[src/rtl/led_left_ws2812_tx.sv]
// rtl/led_left_ws2812_tx.sv - left-edge zone colour capture and WS2812 serial transmitter
module led_left_ws2812_tx #(
  parameter int ZONES = 45,
  parameter int T_BIT = 186,
  parameter int T0H   = 59,
  parameter int T1H   = 119,
  parameter int T_RES = 44550
) (
  input  logic        clkn,
  input  logic        reset,
  input  logic        vs,
  input  logic        din_valid,
  input  logic [23:0] din,
  output logic        led_dout,
  output logic        busy,
  output logic        frame_done,
  output logic        frame_drop
);

  localparam int ZI_W  = (ZONES > 1) ? $clog2(ZONES) : 1;
  localparam int WP_W  = $clog2(ZONES + 1);
  localparam int CNT_W = ($clog2(T_BIT) > 8) ? $clog2(T_BIT) : 8;
  localparam int LAT_W = ($clog2(T_RES) > 16) ? $clog2(T_RES) : 16;

  localparam logic [CNT_W-1:0] BIT_LAST = CNT_W'(T_BIT - 1);
  localparam logic [CNT_W-1:0] T0H_C    = CNT_W'(T0H);
  localparam logic [CNT_W-1:0] T1H_C    = CNT_W'(T1H);
  localparam logic [LAT_W-1:0] LAT_LAST = LAT_W'(T_RES - 1);
  localparam logic [ZI_W-1:0]  ZI_LAST  = ZI_W'(ZONES - 1);
  localparam logic [WP_W-1:0]  WP_FULL  = WP_W'(ZONES);

  typedef enum logic [1:0] {IDLE, LOAD, SEND, LATCH} state_t;

  state_t            state;
  logic              vs_q;
  logic              frame_end;
  logic [WP_W-1:0]   wr_ptr;
  logic [23:0]       cap [ZONES];
  logic [23:0]       tx  [ZONES];
  logic [ZI_W-1:0]   zone_idx;
  logic [4:0]        bit_idx;
  logic [CNT_W-1:0]  bit_cnt;
  logic [CNT_W-1:0]  cnt_nxt;
  logic [LAT_W-1:0]  lat_cnt;
  logic [23:0]       cur_grb;
  logic              cur_bit;

  assign frame_end = vs & ~vs_q;

  always_comb begin
    cur_grb = {tx[zone_idx][15:8], tx[zone_idx][23:16], tx[zone_idx][7:0]};
    cur_bit = cur_grb[5'd23 - bit_idx];
    cnt_nxt = bit_cnt + 1'b1;
  end

  // A strobe coinciding with the vs edge is dropped: the write needs vs low,
  // the edge needs vs high, so the pointer clear never races a write.
  always_ff @(negedge clkn) begin
    vs_q <= vs;
    if (reset) begin
      wr_ptr <= '0;
      for (int i = 0; i < ZONES; i++) cap[i] <= '0;
    end else if (frame_end) begin
      wr_ptr <= '0;
    end else if (din_valid && !vs && (wr_ptr < WP_FULL)) begin
      cap[wr_ptr[ZI_W-1:0]] <= din;
      wr_ptr                <= wr_ptr + 1'b1;
    end
  end

  always_ff @(negedge clkn) begin
    if (reset) begin
      state      <= IDLE;
      led_dout   <= 1'b0;
      busy       <= 1'b0;
      frame_done <= 1'b0;
      frame_drop <= 1'b0;
      zone_idx   <= '0;
      bit_idx    <= '0;
      bit_cnt    <= '0;
      lat_cnt    <= '0;
      for (int i = 0; i < ZONES; i++) tx[i] <= '0;
    end else begin
      frame_done <= 1'b0;
      frame_drop <= frame_end && (state != IDLE);
      case (state)
        IDLE: begin
          if (frame_end) begin
            state <= LOAD;
            busy  <= 1'b1;
          end
        end
        LOAD: begin
          for (int i = 0; i < ZONES; i++) tx[i] <= cap[i];
          zone_idx <= '0;
          bit_idx  <= '0;
          bit_cnt  <= '0;
          led_dout <= 1'b1;
          state    <= SEND;
        end
        SEND: begin
          // led_dout is registered, so it is computed from the next bit_cnt
          if (bit_cnt == BIT_LAST) begin
            bit_cnt  <= '0;
            led_dout <= 1'b1;
            if (bit_idx == 5'd23) begin
              bit_idx <= '0;
              if (zone_idx == ZI_LAST) begin
                state    <= LATCH;
                lat_cnt  <= '0;
                led_dout <= 1'b0;
              end else begin
                zone_idx <= zone_idx + 1'b1;
              end
            end else begin
              bit_idx <= bit_idx + 1'b1;
            end
          end else begin
            bit_cnt  <= cnt_nxt;
            led_dout <= cnt_nxt < (cur_bit ? T1H_C : T0H_C);
          end
        end
        LATCH: begin
          if (lat_cnt == LAT_LAST) begin
            state      <= IDLE;
            busy       <= 1'b0;
            frame_done <= 1'b1;
          end else begin
            lat_cnt <= lat_cnt + 1'b1;
          end
        end
        default: state <= IDLE;
      endcase
    end
  end

endmodule

[config.mk]
export PLATFORM = asap7
export DESIGN_NAME = led_left_ws2812_tx
export DESIGN_NICKNAME = d
export VERILOG_FILES = /design/src/rtl/led_left_ws2812_tx.sv
export SDC_FILE = /design/constraint.sdc
export NUM_CORES = 2
export LEC_CHECK = 0
export ABC_AREA = 1
export ABC_CLOCK_PERIOD_IN_PS = 370
export BUFFER_PORTS_ARGS = -buffer_cell BUFx3_ASAP7_75t_R
export CAP_MARGIN = 10
export CORE_MARGIN = 0.75
export CORE_UTILIZATION = 62
export CORNER = BC
export DETAILED_ROUTE_END_ITERATION = 10
export HOLD_SLACK_MARGIN = 2.0
export PLACE_DENSITY = 0.8
export SLEW_MARGIN = 15
export SYNTH_ARGS = -nofsm -noshare
export SYNTH_HDL_FRONTEND = slang
export SYNTH_SLANG_ARGS = --single-unit
[constraint.sdc]
# times in ps, capacitances in fF
create_clock -name clkn -period 370 [get_ports clkn]
set_input_delay 37 -clock clkn [delete_from_list [all_inputs] [get_ports clkn]]
set_output_delay 37 -clock clkn [all_outputs]
set_load 2 [all_outputs]
==> After elaboration in Yosys (flattened, before gate mapping) <==
Memory sizes are Yosys's and may differ from the RTL's. A register that Yosys moved wholly into a read port is not among the register bits.
Index checks and enable logic that the tools add are counted.
{ "word_totals": {"reg_bits": 48, "latchBits": 0, "mem_bits_rw": 2160, "rom_bits": 0, "output_inout_bits": 4, "memories": 2} }
{ "op_classes": {"add_sub_neg": 6, "multipliers": 0, "div_mod_pow": 0, "order_cmp": 3, "eq_ne": 14, "shift": 0, "n_mux": 90, "n_bitwise": 48, "reduce_logical": 17} }
{ "memory_table": {"columns": ["name", "words", "width", "read_ports", "rd_clocked_by_memory_dff", "write_ports", "line_no", "rtl"], "rows": [
  ["cap", 45, 24, 45, 0, 45, "38", "logic [23:0] cap [ZONES];"],
  ["tx", 45, 24, 1, 1, 45, "39", "logic [23:0] tx [ZONES];"]
]} }
{ "op_table": {"columns": ["op", "n"], "rows": [
  ["$mux W24", 46],
  ["$mux W16", 4],
  ["$or A1 B1 Y1", 45],
  ["$mux W6", 6],
  ["$pmux W16 S2", 1],
  ["$reduce_or A24 Y1", 1],
  ["$mux W1", 17],
  ["$add A16 B1 Y16 const B", 1],
  ["$eq A16 B16 Y1 const B", 1],
  ["$pmux W8 S2", 1],
  ["$ne A2 B2 Y1 const B", 7],
  ["$add A6 B1 Y6 const B", 2],
  ["$pmux W6 S2", 1],
  ["$mux W2", 5],
  ["$mux W5", 2],
  ["$pmux W5 S2", 1],
  ["$reduce_and A5 Y1", 2],
  ["$add A8 B1 Y8 const B", 1],
  ["$eq A8 B8 Y1 const B", 1],
  ["$lt A8 B7 Y1", 1],
  ["$mux W8", 1],
  ["$pmux W2 S4", 1],
  ["$reduce_bool A2 Y1", 4],
  ["$mux W7", 1],
  ["other kinds (19)", 25]
]} }

==> Depth between registers and ports, before layout <==
{ "logic_depth": {"depth_word": 9, "depth_mapped": 17, "ltp_nobuf": 15} }

==> results.yml <==
status:
  status: "finished, violations left"
  violations: "setup timing"
worst_setup_path:
  crit_type: "reg2out"
  cp-start-kind: "register"
  rrSetupSlack_ps: 4
  r2r_cells: 14
  arrival_ps: 349
  crit_family: "flip-flops"
  critPathBufInv: 2
  worstPathCellList: "INVx1 > BUFx3"
  max_stage_delay_ps: 51
  crit_fanout: 2
  timing.rr.end: "led_dout$_SDFFE_NP0P_"
  endpoint_kind: "output port"
  crit_slowest_cell: "DFFLQNx1"
  required_ps: 333
synthesis:
  synthSimpleGateAreaFrac: 0.0472
  ys_warn_count: 20
  synth_xor_area_frac: 0.000991
  synthAdderAreaFrac: 0
  synth_area_mm2: 0.00129
  yosysUniqueCellTypes: 33
  synth_comb_area_leader: "compound AO/OA/AOI/OAI gates"
  syn-instance-count: 9702
  avgSynthCellArea_um2: 0.133
  synth.net_count: 9730
  synth_compound_area_frac: 0.322
  ys_seq_area_frac: 0.499
  synth-seq-cells: 2214
clock_tree:
  clkSinkCount: 2214
  cts-htree-levels: 3
  cts-resized-gates: 0
  clock_latency_ps: 89
  numCtsBuffers: 104
  clockBufferDepth: 3
  cts_tree: "built"
  clockRootBuffer: "BUFx16f"
  clk_pin_slew_worst_paths_ps: 18
  cts_hold_buffers: 0
finish:
  final_cell_mix: "INVx1 (2230), DFFLQNx1 (2210), AO32x1 (1088)"
  num-nets-final: 9404
  num_antenna_cells: 0
  mostFrequentLayoutCell: "INVx1"
  fin_util: 0.654
  syn2layout_area_growth_pct: 4.56
  drive_gt1_frac: 0.117
place:
  dp.final_hpwl_um: 19700
  port-buffer-count: 31
  gp_congestion: 0.617
sta:
  layout_setup_ws_ps: -15.8
  worstMarginPinSlew_ps: 243
  finalSetupTns_ps: -26.4
  hold_viol_final: 0
  clock-skew-final_ps: 11.3
  drv_slew: 0
  setup_violations: 3
  rsz0062_at_grt: "true"
  slew_headroom: 0.240
detailed_routing:
  post-route-drc-count: 0
  wl_m3_um: 15700
  vias_per_cell: 9.04
  wl_m4_um: 5310
  vias: 89300
  m2_length_um: 9310
  first_pass_iters: 4
  routedWlPerCell_um: 3.15
  ant_nets: 0
  drt-initial-drc-count: 2327
  wirelength_um: 31100
worst_hold_path:
  holdPathEnd: "tx[2][9]$_SDFFCE_NN0P_"
  hold_start: "cap[2][9]$_SDFFCE_NN0P_"
  hold_class: "reg2reg"
  holdPathStages: 2
pwr:
  total_leakage_power_nw: 849
  power_density_mw_per_mm2: 15600
  power.share.clock: 0.369
  p_sw_frac: 0.281
  ir_worst_vdd_mv: 7.87
  p_seq_frac: 0.426
  p_sw_mw: 5.93
  p_int_mw: 15.2
  combPwrFrac: 0.205
job:
  maxCapViolCount: 0
floorplan:
  die_width_um: 47.2
  ios: 32
  fp-row-count: 168
  die_area_mm2: 0.00223
  fp.dieH_um: 47.2
  initial_core_util: 0.625
  core_area_mm2: 0.00207
global_routing:
  grt_max_degree: 124
  grt.total_usage: 0.163
  grt_first_pass_wirelength_um: 45600
  overflow: 0
  grt_pass1_vias: 78700
==> power by group through the flow <==
| stage | sequential [mW] | clock (mW) | combinational (mW) |
|---|---|---|---|
| final | 9.00 | 7.80 | 4.33 |
| after global routing | 8.99 | 8.01 | 4.43 |
| after CTS | 9.02 | 7.77 | 4.23 |
| after detailed placement | 9.30 | 0 | 4.21 |
| after global placement | 9.30 | 0 | 4.19 |
| after floorplan | 9.28 | 0 | 3.45 |
==> flip-flops by register name, summed over array words and instances, names as in the netlist, 2 cells and up, named ones only <==
| name | flops |
|---|---|
| cap | 1080 |
| tx | 1080 |
| lat_cnt | 16 |
| bit_cnt | 8 |
| wr_ptr | 6 |
| zone_idx | 6 |
| bit_idx | 5 |
| state | 2 |
==> worst reg2reg max path, delay by kind of cell (launching register included) <==
kind	cells	stage delay (ps)
simple gates	5	64
flops	1	63
compound gates	8	198
buf+inv	1	31
==> worst max-delay path by stage <==
stage / start / to / slack [ps] / cells past startpoint
CTS: led_dout$_SDFFE_NP0P_ / led_dout / -34 / 2
global placement: vs / cap[13][2]$_SDFFCE_NN0P_ / -54 / 9
finish: led_dout$_SDFFE_NP0P_ / led_dout / -16 / 2
detailed placement: vs / cap[13][14]$_SDFFCE_NN0P_ / -54 / 9
floorplan: vs / cap[36][10]$_SDFFCE_NN0P_ / -25 / 10
global route: led_dout$_SDFFE_NP0P_ / led_dout / -27 / 2
==> through the flow <==
| stage | power, mW | std cells | setup WS, ps | cell area [µm²] | hold WS [ps] |
|---|---|---|---|---|---|
| 6_report | 21.1 | 9879 | -15.8 | 1350 | 37.3 |
| 5_1_grt | 21.4 | 9879 | -27.0 | 1350 | 38.8 |
| 4_1_cts | 21.0 | 9876 | -34.1 | 1350 | 37.3 |
| 3_5_place_dp | 13.5 | 9687 | -54.1 | 1290 | 45.2 |
| 3_3_place_gp | 13.5 | 9687 | -54.5 | 1290 | 44.4 |
| 2_1_floorplan | 12.7 | 9702 | -25.2 | 1290 | 44.3 |
==> routing by layer <==
metal / share of wire / up-vias / global-route usage
M2: 0.30 / 48400 / 0.371
M6: 0.000096 / 2 / 0
M3: 0.50 / 8012 / 0.350
M5: 0.026 / 7 / 0.0280
M1: - / 32300 / -
M7: 0.000096 / - / 0.0000248
M4: 0.17 / 548 / 0.0440
==> synth_stat cells <==
cell type | count | area, µm²
AND4x1 | 8 | 0.816
AOI211x1 | 4 | 0.700
BUFx5 | 4 | 0.467
INVx2 | 3 | 0.175
AND2x2 | 79 | 6.91
BUFx2 | 810 | 59.0
BUFx6f | 13 | 1.90
INVx1 | 2235 | 97.8
DFFLQNx1 | 2214 | 646
AOI21x1 | 419 | 48.9
AO22x1 | 1081 | 142
NAND2x1 | 377 | 33.0
BUFx3 | 103 | 9.01
AND2x4 | 1 | 0.146
OAI22x1 | 5 | 0.729
OR5x1 | 4 | 0.467
NAND3x1 | 7 | 1.12
NAND2x2 | 1 | 0.146
OA211x2 | 7 | 0.816
AO21x1 | 587 | 51.4
BUFx4 | 8 | 0.816
OA21x2 | 284 | 29.0
AOI221x1 | 3 | 0.612
OR3x1 | 1 | 0.0875
XNOR2x2 | 1 | 0.160
XOR2x2 | 7 | 1.12
NOR2x1 | 171 | 15.0
OAI21x1 | 134 | 15.6
AND5x1 | 1 | 0.117
BUFx4f | 5 | 0.583
AO32x1 | 1088 | 127
OR4x1 | 4 | 0.408
AND3x1 | 33 | 2.89
==> layout make-up <==
class                   count  area, µm²
fillers                  9344        717
flip-flops and latches   2214        646
multi-input cells        4307        480
inverters                2238       98.2
repair buffers            511       58.0
clock buffers             168       57.2
well taps                 421       12.3
clock inverters            20       2.30
==> cell families after synthesis <==
family / after synthesis
and+or+nand+nor: 687
DFF: 2214
xor gates and xnor gates: 8
AOI/OAI and AO/OA: 3612
buffers and inverters: 3181
==> what timing repair did <==
item                                    4_1_cts  5_1_grt
pin swaps                                     0        1
setup buffers                                 1        3
endpoints found under the setup margin        4        5
No activity file was read; power rests on OpenSTA's default activity.
